**src/rtl/lsu_pkg.sv**
```systemverilog
// Shared types and constants for the load/store bus controller.
// Build option: LSU_MISALIGN_SPLIT_EN (consumed by lsu_bus_ctrl).
package lsu_pkg;

    typedef enum logic [1:0] {
        IDLE  = 2'd0,
        BEAT1 = 2'd1,
        BEAT2 = 2'd2,
        DONE  = 2'd3
    } lsu_state_e;

    typedef enum logic [1:0] {
        SZ_B = 2'd0,
        SZ_H = 2'd1,
        SZ_W = 2'd2
    } lsu_size_e;

    localparam logic [3:0] BMASK_B = 4'b0001;
    localparam logic [3:0] BMASK_H = 4'b0011;
    localparam logic [3:0] BMASK_W = 4'b1111;

    function automatic logic [3:0] base_mask(input lsu_size_e sz);
        case (sz)
            SZ_B:    return BMASK_B;
            SZ_H:    return BMASK_H;
            default: return BMASK_W;
        endcase
    endfunction

    // Byte-lane mask widened to a 32-bit bit mask.
    function automatic logic [31:0] lane_expand(input logic [3:0] m);
        return {{8{m[3]}}, {8{m[2]}}, {8{m[1]}}, {8{m[0]}}};
    endfunction

endpackage

```
**src/rtl/lsu_ld_align.sv**
```systemverilog
// Load-data alignment: shift the (up to two) read words down by the byte
// offset, truncate to the access size and sign- or zero-extend.
module lsu_ld_align
    import lsu_pkg::*;
(
    input  logic [63:0] i_data,
    input  logic [1:0]  i_off,
    input  lsu_size_e   i_size,
    input  logic        i_signed,
    output logic [31:0] o_data
);

    logic [31:0] shifted;

    assign shifted = 32'(i_data >> {i_off, 3'b000});

    always_comb begin
        case (i_size)
            SZ_B:    o_data = {{24{i_signed & shifted[7]}}, shifted[7:0]};
            SZ_H:    o_data = {{16{i_signed & shifted[15]}}, shifted[15:0]};
            default: o_data = shifted;
        endcase
    end

endmodule

```
**src/rtl/lsu_bus_ctrl.sv**
```systemverilog
// Memory-stage load/store engine driving a req/ack word bus.
// Build option: LSU_MISALIGN_SPLIT_EN splits word-crossing accesses into two beats.
module lsu_bus_ctrl
    import lsu_pkg::*;
(
    input  logic        i_clk,
    input  logic        i_rst_n,
    input  logic        i_lb_en,
    input  logic        i_lh_en,
    input  logic        i_lw_en,
    input  logic        i_lbu_en,
    input  logic        i_lhu_en,
    input  logic        i_sb_en,
    input  logic        i_sh_en,
    input  logic        i_sw_en,
    input  logic [31:0] i_addr,
    input  logic [31:0] i_st_data,
    output logic        o_stall,
    output logic        o_ld_valid,
    output logic [31:0] o_ld_data,
    output logic        o_misalign,
    output logic        o_bus_req,
    output logic        o_bus_we,
    output logic [31:0] o_bus_addr,
    output logic [31:0] o_bus_wdata,
    output logic [3:0]  o_bus_bmask,
    input  logic        i_bus_ack,
    input  logic [31:0] i_bus_rdata
);

`ifdef LSU_MISALIGN_SPLIT_EN
    localparam logic SPLIT_EN = 1'b1;
`else
    localparam logic SPLIT_EN = 1'b0;
`endif

    lsu_state_e  state_q, state_d;
    lsu_size_e   size_q, size_d;
    logic        signed_q, signed_d;
    logic        we_q, we_d;
    logic        misal_q, misal_d;
    logic [1:0]  off_q, off_d;
    logic [3:0]  mask_hi_q, mask_hi_d;
    logic [31:0] wdata_hi_q, wdata_hi_d;
    logic [31:0] rdata1_q, rdata1_d;
    logic [31:0] ld_data_q, ld_data_d;
    logic        bus_req_q, bus_req_d;
    logic        bus_we_q, bus_we_d;
    logic [31:0] bus_addr_q, bus_addr_d;
    logic [31:0] bus_wdata_q, bus_wdata_d;
    logic [3:0]  bus_bmask_q, bus_bmask_d;

    logic        any_st, any_ld, any_en;
    lsu_size_e   req_size;
    logic        req_signed;
    logic [1:0]  req_off;
    logic [7:0]  req_mask8;
    logic [63:0] req_wdata64;
    logic        req_cross;
    logic [63:0] align_in;
    logic [31:0] align_out;

    assign any_st  = i_sb_en | i_sh_en | i_sw_en;
    assign any_ld  = i_lb_en | i_lh_en | i_lw_en | i_lbu_en | i_lhu_en;
    assign any_en  = any_st | any_ld;
    assign req_off = i_addr[1:0];

    // Stores beat loads; wider beats narrower; signed beats unsigned.
    always_comb begin
        req_size   = SZ_B;
        req_signed = 1'b0;
        if (any_st) begin
            if (i_sw_en)      req_size = SZ_W;
            else if (i_sh_en) req_size = SZ_H;
        end else if (i_lw_en) begin
            req_size = SZ_W;
        end else if (i_lh_en | i_lhu_en) begin
            req_size   = SZ_H;
            req_signed = i_lh_en;
        end else begin
            req_signed = i_lb_en;
        end
    end

    assign req_mask8   = {4'b0000, base_mask(req_size)} << req_off;
    assign req_wdata64 = {32'h0, i_st_data & lane_expand(base_mask(req_size))}
                         << {req_off, 3'b000};
    assign req_cross   = |req_mask8[7:4];

    assign align_in = (state_q == BEAT2) ? {i_bus_rdata, rdata1_q} : {32'h0, i_bus_rdata};

    lsu_ld_align u_ld_align (
        .i_data   (align_in),
        .i_off    (off_q),
        .i_size   (size_q),
        .i_signed (signed_q),
        .o_data   (align_out)
    );

    always_comb begin
        // NOTE: every _d takes its _q value first so no path can infer a latch.
        state_d     = state_q;
        size_d      = size_q;
        signed_d    = signed_q;
        we_d        = we_q;
        misal_d     = misal_q;
        off_d       = off_q;
        mask_hi_d   = mask_hi_q;
        wdata_hi_d  = wdata_hi_q;
        rdata1_d    = rdata1_q;
        ld_data_d   = ld_data_q;
        bus_req_d   = bus_req_q;
        bus_we_d    = bus_we_q;
        bus_addr_d  = bus_addr_q;
        bus_wdata_d = bus_wdata_q;
        bus_bmask_d = bus_bmask_q;

        case (state_q)
            IDLE: begin
                if (any_en) begin
                    size_d     = req_size;
                    signed_d   = req_signed;
                    we_d       = any_st;
                    off_d      = req_off;
                    mask_hi_d  = req_mask8[7:4];
                    wdata_hi_d = req_wdata64[63:32];
                    rdata1_d   = 32'h0;
                    if (req_cross && !SPLIT_EN) begin
                        misal_d = 1'b1;
                        state_d = DONE;
                    end else begin
                        misal_d     = 1'b0;
                        state_d     = BEAT1;
                        bus_req_d   = 1'b1;
                        bus_we_d    = any_st;
                        bus_addr_d  = {i_addr[31:2], 2'b00};
                        bus_bmask_d = req_mask8[3:0];
                        bus_wdata_d = req_wdata64[31:0];
                    end
                end
            end
            BEAT1: begin
                if (i_bus_ack) begin
                    rdata1_d = i_bus_rdata;
                    if (|mask_hi_q) begin
                        state_d     = BEAT2;
                        bus_addr_d  = bus_addr_q + 32'd4;
                        bus_bmask_d = mask_hi_q;
                        bus_wdata_d = wdata_hi_q;
                    end else begin
                        state_d     = DONE;
                        bus_req_d   = 1'b0;
                        bus_we_d    = 1'b0;
                        bus_addr_d  = 32'h0;
                        bus_bmask_d = 4'h0;
                        bus_wdata_d = 32'h0;
                        if (!we_q) ld_data_d = align_out;
                    end
                end
            end
            BEAT2: begin
                if (i_bus_ack) begin
                    state_d     = DONE;
                    bus_req_d   = 1'b0;
                    bus_we_d    = 1'b0;
                    bus_addr_d  = 32'h0;
                    bus_bmask_d = 4'h0;
                    bus_wdata_d = 32'h0;
                    if (!we_q) ld_data_d = align_out;
                end
            end
            DONE: begin
                state_d = IDLE;
                misal_d = 1'b0;
            end
            default: state_d = IDLE;
        endcase
    end

    // NOTE: sequential state uses non-blocking assignments so all flops update together.
    always_ff @(posedge i_clk or negedge i_rst_n) begin
        if (!i_rst_n) begin
            state_q     <= IDLE;
            size_q      <= SZ_B;
            signed_q    <= 1'b0;
            we_q        <= 1'b0;
            misal_q     <= 1'b0;
            off_q       <= 2'b00;
            mask_hi_q   <= 4'h0;
            wdata_hi_q  <= 32'h0;
            rdata1_q    <= 32'h0;
            ld_data_q   <= 32'h0;
            bus_req_q   <= 1'b0;
            bus_we_q    <= 1'b0;
            bus_addr_q  <= 32'h0;
            bus_wdata_q <= 32'h0;
            bus_bmask_q <= 4'h0;
        end else begin
            state_q     <= state_d;
            size_q      <= size_d;
            signed_q    <= signed_d;
            we_q        <= we_d;
            misal_q     <= misal_d;
            off_q       <= off_d;
            mask_hi_q   <= mask_hi_d;
            wdata_hi_q  <= wdata_hi_d;
            rdata1_q    <= rdata1_d;
            ld_data_q   <= ld_data_d;
            bus_req_q   <= bus_req_d;
            bus_we_q    <= bus_we_d;
            bus_addr_q  <= bus_addr_d;
            bus_wdata_q <= bus_wdata_d;
            bus_bmask_q <= bus_bmask_d;
        end
    end

    // Stall drops in DONE so the pipeline advances exactly once per access.
    assign o_stall     = ((state_q == IDLE) && any_en) || (state_q == BEAT1) || (state_q == BEAT2);
    assign o_ld_valid  = (state_q == DONE) && !we_q && !misal_q;
    assign o_misalign  = (state_q == DONE) && misal_q;
    assign o_ld_data   = ld_data_q;
    assign o_bus_req   = bus_req_q;
    assign o_bus_we    = bus_we_q;
    assign o_bus_addr  = bus_addr_q;
    assign o_bus_wdata = bus_wdata_q;
    assign o_bus_bmask = bus_bmask_q;

endmodule
```
**config.mk**
```make
export PLATFORM = asap7
export DESIGN_NAME = lsu_bus_ctrl
export DESIGN_NICKNAME = d
export VERILOG_FILES = /design/src/rtl/lsu_pkg.sv /design/src/rtl/lsu_ld_align.sv /design/src/rtl/lsu_bus_ctrl.sv
export SDC_FILE = /design/constraint.sdc
export NUM_CORES = 1
export LEC_CHECK = 0
export BUFFER_PORTS_ARGS = -buffer_cell BUFx2_ASAP7_75t_R
export CELL_PAD_IN_SITES_DETAIL_PLACEMENT = 0
export CELL_PAD_IN_SITES_GLOBAL_PLACEMENT = 1
export CORE_UTILIZATION = 30
export CORNER = TC
export DETAILED_ROUTE_END_ITERATION = 12
export MAX_ROUTING_LAYER = M5
export PLACE_DENSITY = 0.56
export SLEW_MARGIN = 25
export SYNTH_ARGS = -nofsm -noshare
export SYNTH_HDL_FRONTEND = slang
export SYNTH_SLANG_ARGS = --single-unit
```
**constraint.sdc**
```tcl
# times in ps, capacitances in fF
create_clock -name i_clk -period 430 [get_ports i_clk]
set_input_delay 21.5 -clock i_clk [delete_from_list [all_inputs] [get_ports i_clk]]
set_output_delay 21.5 -clock i_clk [all_outputs]
set_load 10 [all_outputs]
```
# Word level (Yosys, flattened, before mapping)

Index checks and enable logic that the tools add are counted.

Output and inout port bits: 105
Input bits: 107
Register bits: 179
Logic and storage cells: 118

Shift operators: 3
Multiplexer cells: 54
Reduce and logical (&&, ||, !) cells: 24
Add/sub/neg operators: 1
Bitwise gates (word level): 11
Equality and inequality tests: 10

Operators by type and width:

| kind                                                                   | number |
|---|---|
| 32-bit two-way mux                                                     | 15 |
| 32-bit one-hot mux with 2 select lines                                 | 3 |
| 32-bit one-hot mux with 3 select lines                                 | 2 |
| 64-bit two-way mux                                                     | 1 |
| 32-bit by 5-bit << shifter with 64-bit output                          | 1 |
| 64-bit by 5-bit >> shifter with 32-bit output                          | 1 |
| 32-bit by 3-bit adder with 32-bit output (second input constant)       | 1 |
| 32-bit bitwise AND                                                     | 1 |
| 4-bit two-way mux                                                      | 5 |
| 1-bit two-way mux                                                      | 15 |
| 2-bit two-way mux                                                      | 7 |
| 4-bit one-hot mux with 3 select lines                                  | 1 |
| 2-bit inequality test (second input constant)                          | 5 |
| 1-bit OR                                                               | 8 |
| 2-bit one-hot mux with 4 select lines                                  | 1 |
| 4-bit one-hot mux with 2 select lines                                  | 1 |
| 4-bit OR reduction                                                     | 2 |
| 4-bit by 2-bit << shifter with 8-bit output                            | 1 |
| 2-bit by 1-bit equality test with 1-bit output (second input constant) | 3 |
| 2-bit zero test                                                        | 3 |
| 1-bit one-hot mux with 3 select lines                                  | 2 |
| 3-bit AND reduction                                                    | 2 |
| 6-bit AND reduction                                                    | 1 |
| 2-bit nonzero test                                                     | 3 |
| other kinds (10)                                                       | 18 |

# Longest topological paths before layout

Gate-level depths: netlist (run 1).

Depth after elaboration: 11
Gate-level depth with buffers: 9
Depth with buffers taken out: 6

# Cells and area by module

From an unflattened synthesis (run 1), not the netlist that was laid out.

Cell total of the unflattened synthesis: 1333
Area, all modules: 168.938 um^2

Modules (own cells, without submodules):

| module       | sequential area each (um^2) | times used | cells an instance | area each (um^2) |
|---|---|---|---|---|
| lsu_bus_ctrl | 63.685                      | 1          | 1087              | 144.984 |
| lsu_ld_align | 0.000                       | 1          | 246               | 23.955 |

# Least setup slack after synthesis (run 1)

No wires, ideal clock.

Path type: flip-flop to flip-flop
Start point: reg bus_addr_q[9], in the netlist o_bus_addr[9]
End point: reg bus_addr_q[20], in the netlist o_bus_addr[20]
Slack: 105.3 ps
Path buffers: 0
Setup time: 18.9 ps
Clock period less this slack: 324.7 ps
Cell stages (with the launch flop): 7
Required time: 411.1 ps
Data arrival time: 305.8 ps
Path through: DFFASRHQNx1 OR4x2 OR5x1 OR4x1 OR3x1 OAI21x1 AO22x2

Word-level cells in the longest chain between the ends: 4

RTL lines:

| element                                  | RTL line            | text |
|---|---|---|
| from (decl)                              | lsu_bus_ctrl.sv:49  | `logic [31:0] bus_addr_q, bus_addr_d;` |
| from (signal assigned)                   | lsu_bus_ctrl.sv:211 | `bus_addr_q <= bus_addr_d;` |
| 32-bit by 3-bit adder with 32-bit output | lsu_bus_ctrl.sv:147 | `bus_addr_d = bus_addr_q + 32'd4;` |
| 32-bit two-way mux                       | lsu_bus_ctrl.sv:145 | `if (\|mask_hi_q) begin` |
| 32-bit two-way mux                       | lsu_bus_ctrl.sv:143 | `if (i_bus_ack) begin` |
| 32-bit one-hot mux with 3 select lines   | lsu_bus_ctrl.sv:118 | `case (state_q)` |

No other way between the ends. The select of a mux whose other input is x is not followed.
A chain may end at the register's enable or synchronous reset.

# Final worst setup path (run 1)

Start point: reg state_q[1]
End point: reg bus_wdata_q[21], in the netlist o_bus_wdata[21]

Word-level cells in the longest chain between the ends: 3
Elaborated cells on any way between the ends: 10
Classes of those cells: eq/ne: 6; mux: 1; reduce/logical: 3

RTL lines:

| element                                                               | RTL line            | text |
|---|---|---|
| from (decl)                                                           | lsu_bus_ctrl.sv:37  | `lsu_state_e state_q, state_d;` |
| from (signal assigned)                                                | lsu_bus_ctrl.sv:199 | `state_q <= state_d;` |
| 2-bit equality test, or another cell as far along                     | lsu_bus_ctrl.sv:118 |  |
| 2-bit inequality test (no line) or 3-bit nonzero test (tied branches) | -                   |  |
| 5-bit AND reduction (no line)                                         | -                   |  |
| to (signal assigned)                                                  | lsu_bus_ctrl.sv:212 | `bus_wdata_q <= bus_wdata_d;` |
| to (decl)                                                             | lsu_bus_ctrl.sv:50  | `logic [31:0] bus_wdata_q, bus_wdata_d;` |

Parallel ways exist; a longest one is shown, timed or not.

==> run summary, run 1 <==
Max cap viols: 0
Row count: 83
PD cells: 17900 mW/mm²
Wire length per cell: 2.64 µm
Gr usage total: 0.129
Commonest non-fill, non-tap cell in the layout: BUFx2
Routed via count: 13.7k
Synth Area per Inst: 0.134 µm²
Worst-margin pin slew: 166 ps
Share of flip-flops with an asynchronous set or reset: 1.00
CP max stage cell: DFFASRHQNx1
Full die area: 611 µm²
Area growth, synth to finish: 30.7%
Commonest non-fill, non-tap cells in the layout: 437 x BUFx2, 182 x INVx1, 168 x DFFASRHQNx1, 168 x TIEHIx1, 103 x AO21x1
Ys flop type: DFFASRHQNx1
Period minus WS final: 410 ps
Worst-case vdd ir drop: 4.58 mV
RSZ-0062 raised after global routing: no
Grt ovf: 0
Clk slew on worst S/H paths: 14 ps
Clock root buffer: BUFx8
Initial DRC Count: 337
Max-slew headroom: 0.480
Worst path cell trace: BUFx3 -> MAJx2 -> NAND2x1 -> AO21x2 -> BUFx6f -> AOI211x1 -> BUFx2 -> AOI21x1 -> BUFx2
Arrival @ worst endpoint: 472 ps
Fmax: 2440 MHz
CTS buffer count: 17
Clk_skew: 8.40 ps
Worst path buffer plus inverter count: 4
Clk Latency, worst-skew pair: 84 ps
FF+latch count, synth: 168
Register area share after synthesis: 0.411
Vias per inst: 7.22
Leak Pwr: 0.142 µW
Cell count after synthesis: 1158
DRC viols: 0
Startpoint class of the critical path: flop
Fin. max-slew vios: 0
Drt total wl: 5010 µm
Critical path fanouts, max: 72
Cell repeated most along the worst path: BUFx2
Placement Setup Slack: 40.4 ps
RD Place Congestion: 0.606
Ports: 212
M4 Routed Length: 437 µm
Cell Area, Synth: 155 µm²
M3 WL post-DR: 2460 µm
Port bufs: 209
Critical path capture point type: flop
Outcome: complete, no violations
Share of cells above drive strength 1: 0.416
Antenna cells: 0
Post-route setup slack: 20.1 ps
HP Class: primary input to flop
CTS sink count: 168
Number of global-route vias before repair: 12.6k
Synth top area cells: DFFASRHQNx1 41%, OA21x2 6.1%, AO21x1 5.9%
WP data required: 492 ps
Largest net degree at the start of global routing: 73
Synth unique cells: 40
DRT antenna net count: 0
Setup violators final: 0
Layout Nets: 1829
Setup TNS: 0 ps
Synth warn: 1
CTS tree: done
WL M2: 1950 µm
Yosys top cell area share: 0.411
Core Region: 508 µm²
Initial core utilization: 0.305
Multi-input logic area: 75.9 µm²
Max H-tree Level: 4
Slowest stage delay, CP: 72 ps
Fin crit share: 0.953
Clock Path Buffers: 2
Setup CP Type: flop to flop
Global-route wire length before repair: 7450 µm
Die span in y: 24.7 µm
Placed wire-length estimate: 3520 µm
Sequential Area: 63.7 µm²
FILL cells: 2693
Final hold violations: 0
DRT Pass-1 Iters: 4
Die width: 24.7 µm
CP delay by family, top: buffers and inverters
Synth area leader: DFFASRHQNx1
[cells in the mapped netlist (5+ instances only)]
| cell | count |
|---|---|
| OR4x1 | 12 |
| OAI22x1 | 10 |
| AO22x1 | 9 |
| DFFASRHQNx1 | 168 |
| AND4x1 | 7 |
| AOI22x1 | 28 |
| AO222x2 | 8 |
| AND2x2 | 42 |
| NAND2x1 | 26 |
| AOI21x1 | 24 |
| BUFx2 | 77 |
| OR2x2 | 22 |
| BUFx6f | 5 |
| OA211x2 | 39 |
| AND3x1 | 64 |
| INVx1 | 183 |
| AO221x1 | 32 |
| AO22x2 | 8 |
| OAI21x1 | 36 |
| NOR2x1 | 27 |
| OA21x2 | 92 |
| AO21x1 | 104 |
| OR3x1 | 58 |
| AOI211x1 | 17 |
| AO32x1 | 34 |
| BUFx3 | 6 |
[final cells by class]
class	count	area share
well taps	166	0.0239
inverters	184	0.0399
repair buffers	467	0.175
multi-input cells	714	0.375
tie cells	170	0.0367
flip-flops and latches	168	0.315
clock inverters	11	0.00540
clock buffers	21	0.0293
[report_power, final]
group	internal (µW)	total [µW]	switching [µW]
Combinational	822	2220	1400
Sequential	724	871	147
Clock	305	526	221
Total	1850	3620	1760
[tightest hold or removal path, stage by stage]
cell	delay, ps
BUFx2	14
BUFx2	21
INVx1	15
AO32x1	28
[registers in the layout (all words and copies together), names as in the netlist, 2 cells and up]
register and count:
state_q 2, o_ld_data 32, rdata1_q 32, mask_hi_q 3
wdata_hi_q 24, size_q 2, o_bus_bmask 4, off_q 2
o_bus_addr 30, o_bus_wdata 32
[worst paths after layout]
path	to	slack, ps	from	depth (start not counted)
min in group asynchronous	o_ld_data[5]$_DFFE_PN0P_	12	i_rst_n	5
setup reg to reg	o_bus_wdata[21]$_DFFE_PN0P_	20	state_q[1]$_DFFE_PN0P_	9
hold reg to reg	rdata1_q[2]$_DFFE_PN0P_	56	rdata1_q[2]$_DFFE_PN0P_	1
max in group asynchronous	o_bus_addr[21]$_DFFE_PN0P_	317	i_rst_n	7
setup / recovery	o_bus_wdata[21]$_DFFE_PN0P_	20	state_q[1]$_DFFE_PN0P_	9
hold / removal	state_q[0]$_DFFE_PN0P_	4	i_bus_ack	4
[through the flow]
step | hold WS, ps | std cells | cell area (µm²) | power, µW | utilization
5_1_grt | 0.0689 | 1901 | 202 | 3750 | 0.398
3_3_place_gp | 41.7 | 1636 | 178 | 3020 | 0.350
4_1_cts | 0.0421 | 1895 | 201 | 3620 | 0.396
2_1_floorplan | 0.337 | 1326 | 162 | 2660 | -
3_5_place_dp | 41.0 | 1636 | 178 | 3020 | 0.350
6_report | 3.96 | 1901 | 202 | 3620 | 0.398
[metal layers]
metal | global-route usage | up-vias | share of wire
M7 | - | - | 0
M6 | - | 0 | 0
M5 | 0.0284 | 0 | 0.031
M4 | 0.0333 | 133 | 0.087
M3 | 0.199 | 740 | 0.49
M2 | 0.223 | 7781 | 0.39
M1 | - | 5064 | -
[cells by family (layout without fill, tap and decap cells)]
kind of cell             Yosys count  count (layout)  share of synthesized area
other                              2             170                   0.000565
adder cells (fa/ha/maj)            1               1                   0.000847
AND/OR/NAND/NOR                  267             267                      0.155
XOR/XNOR                           1               1                    0.00104
buffers and inverters            274             683                     0.0979
AO/OA/AOI/OAI                    445             445                      0.333
flip-flops                       168             168                      0.411
[what timing repair did]
item,CTS,global route
setup endpoints to repair,0,4
endpoints found under the hold margin,169,1
setup buffers,0,3
gates resized for setup,0,1
hold buffers,227,1
No activity file was read; power rests on OpenSTA's default activity.
==> inputs of run 2 (changes only) <==
--- a/config.mk
+++ b/config.mk
@@ -5,6 +5,7 @@
 export SDC_FILE = /design/constraint.sdc
 export NUM_CORES = 1
 export LEC_CHECK = 0
+export ABC_AREA = 1
 export BUFFER_PORTS_ARGS = -buffer_cell BUFx2_ASAP7_75t_R
 export CELL_PAD_IN_SITES_DETAIL_PLACEMENT = 0
 export CELL_PAD_IN_SITES_GLOBAL_PLACEMENT = 1
==> run summary, run 2 <==
Port bufs: 209
Clk_skew: 7.19 ps
Outcome: complete, no violations
Clock Path Buffers: 2
Synth unique cells: 33
Period minus WS final: 410 ps
Wire length per cell: 2.43 µm
Hold Crit Depth: 4
CTS sink count: 168
Die width: 26.2 µm
Ports: 212
Drt total wl: 5210 µm
Grt ovf: 0
Share of flip-flops with an asynchronous set or reset: 1.00
Core Region: 580 µm²
Die span in y: 26.2 µm
Full die area: 686 µm²
Setup violators final: 0
Reg2reg path depth: 8
RD Place Congestion: 0.634
Worst-case vdd ir drop: 4.09 mV
HP Class: primary input to flop
Leak Pwr: 0.155 µW
Largest net degree at the start of global routing: 54
Layout Nets: 2062
Max-slew headroom: 0.502
Synth warn: 1
Antenna cells: 0
DRC viols: 0
Routed via count: 14.7k
WP data required: 488 ps
Critical path fanouts, max: 36
Placed wire-length estimate: 3750 µm
Fin crit share: 0.954
Arrival @ worst endpoint: 468 ps
Cell with the most instances after synthesis: NOR2x1
Final hold violations: 0
Fin. max-slew vios: 0
Total chip power: 3800 µW
Post-route setup slack: 19.7 ps
Clk Latency, worst-skew pair: 84 ps
Initial DRC Count: 227
Share of cells above drive strength 1: 0.306
FF+latch count, synth: 168
RSZ-0062 raised after global routing: no
Worst-margin pin slew: 159 ps
Synth top area cells: DFFASRHQNx1 36%, AOI21x1 10%, NOR2x1 8.7%
Area growth, synth to finish: 28.2%
Hold_ws: 5.34 ps
Setup CP Type: flop to flop
Sequential Area: 63.7 µm²
DRT Pass-1 Iters: 4
Max H-tree Level: 4
FILL cells: 3124
Synth top cells by count: 174 x NOR2x1, 173 x INVx1, 168 x DFFASRHQNx1
Synth Area per Inst: 0.127 µm²
CTS tree: done
Initial core utilization: 0.303
Cell count after synthesis: 1379
Global-route wire length before repair: 7800 µm
Register area share after synthesis: 0.363
Max cap viols: 0
Clock root buffer: BUFx8
PD cells: 16900 mW/mm²
Multi-input logic area: 96.2 µm²
Row count: 89
Startpoint class of the critical path: flop
Fmax: 2440 MHz
Vias per inst: 6.83
Setup TNS: 0 ps
Commonest non-fill, non-tap cells in the layout: 444 x BUFx2, 174 x NOR2x1, 172 x INVx1
Number of global-route vias before repair: 13.5k
Synth area leader: DFFASRHQNx1
Gr usage total: 0.122
Cell Area, Synth: 176 µm²
Critical path capture point type: flop
Commonest non-fill, non-tap cell in the layout: BUFx2
Yosys top cell area share: 0.363
Clk slew on worst S/H paths: 17 ps
Placement Setup Slack: 15.1 ps
DRT antenna net count: 0
CTS buffer count: 17
Ys flop type: DFFASRHQNx1
[run 2: cell types whose count changed in the layout (fill, tap and decap cells not counted), sizes merged, moves of 32 or more]
cell   change
NOR2     +151
NAND2    +136
AOI21    +130
OAI21     +82
OA21      -68
OR3       -47
OA211     -36
AO221     -32
[run 2: stage by stage]
step,std cells,area (µm²),util
6_report,2146,225,0.388
5_1_grt,2146,225,0.388
4_1_cts,2143,225,0.387
2_1_floorplan,1547,183,-
3_5_place_dp,1876,199,0.343
3_3_place_gp,1876,199,0.343
[run 2: final cells by class]
class	instances	area share
Multi-Input combinational cell	940	0.427
Sequential cell	168	0.283
Timing Repair Buffer	482	0.163
Inverter	176	0.0346
Tie cell	170	0.0330
Clock buffer	17	0.0236
Tap cell	178	0.0230
Clock inverter	15	0.0128
[run 2: path summary, 6_finish.rpt]
check	from	to	slack, ps
setup / recovery	state_q[1]$_DFFE_PN0P_	o_bus_wdata[5]$_DFFE_PN0P_	20
hold / removal	i_st_data[17]	wdata_hi_q[9]$_DFFE_PN0P_	5
setup reg to reg	state_q[1]$_DFFE_PN0P_	o_bus_wdata[5]$_DFFE_PN0P_	20
hold reg to reg	o_bus_req$_DFFE_PN0P_	o_bus_req$_DFFE_PN0P_	57
max in group asynchronous	i_rst_n	o_bus_wdata[2]$_DFFE_PN0P_	313
min in group asynchronous	i_rst_n	rdata1_q[29]$_DFFE_PN0P_	17
[run 2: timing repair]
item | 4_1_cts | 5_1_grt
setup buffers | 0 | 0
hold endpoints to repair | 177 | 3
setup endpoints to repair | 0 | 1
resized for setup | 0 | 1
hold buffers | 235 | 1
[run 2: metal layers]
layer | up-vias | wire (µm) | global-route usage
M3 | 702 | 2610 | 0.193
M5 | 0 | 102 | 0.0174
M4 | 113 | 372 | 0.0251
M2 | 8328 | 2130 | 0.218
M6 | 0 | 0 | -
M1 | 5508 | - | -
M7 | - | 0 | -
[run 2: worst max-delay path: stages, from the launching register on]
cell and delay, ps:
DFFASRHQNx1 82, INVx1 37, NOR2x2 28, NOR2x2 20, BUFx3 61, AND3x1 90, AOI22x1 20, BUFx2 29
OAI21x1 12
[run 2: where the power goes]
group | leakage (µW) | total, µW | switching [µW] | internal [µW]
registers | 0.0274 | 839 | 135 | 704
clock network | 0.0105 | 526 | 240 | 286
logic | 0.117 | 2430 | 1680 | 750
[run 2: cell families after synthesis]
kind of cell	count (synthesis)	synth area share
simple gates	478	0.246
compound gates	461	0.301
buf+inv	269	0.0895
flops	168	0.363
other cells	2	0.000498
xor+xnor	1	0.000913
==> inputs of run 3 (changes only) <==
--- a/config.mk
+++ b/config.mk
@@ -7,13 +7,14 @@
 export LEC_CHECK = 0
 export ABC_AREA = 1
 export BUFFER_PORTS_ARGS = -buffer_cell BUFx2_ASAP7_75t_R
+export CAP_MARGIN = 20
 export CELL_PAD_IN_SITES_DETAIL_PLACEMENT = 0
 export CELL_PAD_IN_SITES_GLOBAL_PLACEMENT = 1
 export CORE_UTILIZATION = 30
 export CORNER = TC
 export DETAILED_ROUTE_END_ITERATION = 12
 export MAX_ROUTING_LAYER = M5
-export PLACE_DENSITY = 0.56
+export PLACE_DENSITY = 0.59
 export SLEW_MARGIN = 25
 export SYNTH_ARGS = -nofsm -noshare
 export SYNTH_HDL_FRONTEND = slang
==> constraint.sdc (replaced) <==
# times in ps, capacitances in fF
create_clock -name i_clk -period 430 [get_ports i_clk]
set_input_delay 64.5 -clock i_clk [delete_from_list [all_inputs] [get_ports i_clk]]
set_output_delay 64.5 -clock i_clk [all_outputs]
set_load 10 [all_outputs]
==> run summary, run 3 (same netlist as run 2, synthesis figures left out) <==
Initial core utilization: 0.303
Row count: 89
Final instance area: 210 µm²
Die width: 26.2 µm
Setup CP Type: flop to flop
CP max stage cell: DFFASRHQNx1
Clk Latency, worst-skew pair: 83 ps
CTS tree: done
Ports: 212
Grt ovf: 0
Routed via count: 13.7k
Start point of the critical path: state_q[1]$_DFFE_PN0P_
Leak Pwr: 0.140 µW
Arrival @ worst endpoint: 448 ps
Switch share: 0.546
Fin. max-slew vios: 0
HP Class: primary input to flop
Initial DRC Count: 276
Hold Crit Depth: 3
Global-route wire length before repair: 7310 µm
Worst path cell trace: BUFx6f -> AND2x2 -> OAI21x1 -> NOR2x1 -> INVx1 -> NAND2x1 -> BUFx10 -> NAND2x1 -> OAI21x1
Hold Crit Start: i_addr[13]
Clock Path Buffers: 2
Worst-margin pin slew: 165 ps
Fin crit share: 0.909
Layout Nets: 1841
PD cells: 17800 mW/mm²
Fmax: 2560 MHz
Core Region: 580 µm²
RSZ-0062 raised after global routing: no
# resized after CTS: 0
DRT antenna net count: 0
WP data required: 487 ps
Commonest non-fill, non-tap cells in the layout: 217 x BUFx2, 174 x NOR2x1, 172 x INVx1
Area growth, synth to finish: 19.7%
Clk_skew: 7.96 ps
Internal power: 1700 µW
Placement Setup Slack: 41.3 ps
Max-slew headroom: 0.484
Vias per inst: 7.11
CTS buffer count: 17
Placed wire-length estimate: 3760 µm
Clock root buffer: BUFx8
Startpoint class of the critical path: flop
Period minus WS final: 391 ps
Outcome: complete, no violations
Final hold violations: 0
Placed inst area: 201 µm²
Commonest non-fill, non-tap cell in the layout: BUFx2
Worst path buffer plus inverter count: 3
Gr usage total: 0.115
Critical path capture point type: flop
Wire length per cell: 2.56 µm
Clk slew on worst S/H paths: 15 ps
Largest net degree at the start of global routing: 65
Port bufs: 209
Gate power share: 0.634
Critical R2R Launch: state_q[1]$_DFFE_PN0P_
CTS sink count: 168
Number of global-route vias before repair: 12.5k
CP delay by family, top: simple AND/OR/NAND/NOR gates
Critical path fanouts, max: 53
Seq pwr share: 0.223
DRC viols: 0
Setup TNS: 0 ps
Worst-case vdd ir drop: 5.26 mV
Antenna cells: 0
Levels on crit path: 9
Full die area: 686 µm²
Reg2reg path depth: 9
Setup violators final: 0
Slowest stage delay, CP: 63 ps
RR Endpoint: o_bus_addr[11]$_DFFE_PN0P_
Hold EP: o_bus_addr[13]$_DFFE_PN0P_
Share of cells above drive strength 1: 0.219
DRT Pass-1 Iters: 4
Post-route setup slack: 39.0 ps
Die span in y: 26.2 µm
Max cap viols: 0
Clock Power Share: 0.144
Drt total wl: 4930 µm
Max H-tree Level: 4
RD Place Congestion: 0.626
Worst R2R Setup Slack: 39 ps
Net Switching: 2040 µW
[run 3: worst max path at each step]
| stage | to |
|---|---|
| finish | o_bus_addr[11]$_DFFE_PN0P_ |
| global route | o_bus_addr[11]$_DFFE_PN0P_ |
| CTS | o_stall |
| detailed placement | o_bus_addr[25]$_DFFE_PN0P_ |
| global placement | o_bus_addr[18]$_DFFE_PN0P_ |
| floorplan | o_bus_addr[22]$_DFFE_PN0P_ |
[run 3: area by class of cell]
class / count / area (µm²)
Multi-Input combinational cell: 940 / 96.2
Fill cell: 2988 / 370
Timing Repair Buffer: 261 / 21.0
Sequential cell: 168 / 63.7
Clock buffer: 17 / 5.31
Inverter: 176 / 7.80
Tie cell: 170 / 7.44
Clock inverter: 15 / 3.66
Tap cell: 178 / 5.19
[run 3: timing repair]
item | CTS | global route
setup buffers | 0 | 0
endpoints found under the hold margin | 13 | 0
endpoints found under the setup margin | 0 | 0
hold buffers | 9 | 0
[run 3: worst min-delay path, cell delays in order]
cell and delay, ps:
BUFx2 16, AOI22x1 12, OAI21x1 9
[run 3: power groups by stage]
stage	clock, µW	sequential [µW]	combinational [µW]
2_1_floorplan	0	817	2060
3_3_place_gp	0	845	2370
3_5_place_dp	0	845	2380
4_1_cts	546	836	2390
5_1_grt	564	847	2490
6_report	538	834	2370
[run 3: through the flow]
stage                     hold WS [ps]  total power [µW]   util  cells
final                             4.54              3740  0.363   1925
after CTS                        0.894              3770  0.363   1925
after global routing             0.592              3900  0.363   1925
after detailed placement          57.5              3230  0.346   1884
after floorplan                   43.3              2880      -   1547
after global placement            57.2              3220  0.344   1882
[run 3: metal layers]
metal	vias up	wire length [µm]	global-route usage
M7	-	0	-
M1	5066	-	-
M5	0	131	0.0200
M3	680	2420	0.178
M2	7843	2020	0.204
M4	105	361	0.0273
M6	0	0	-
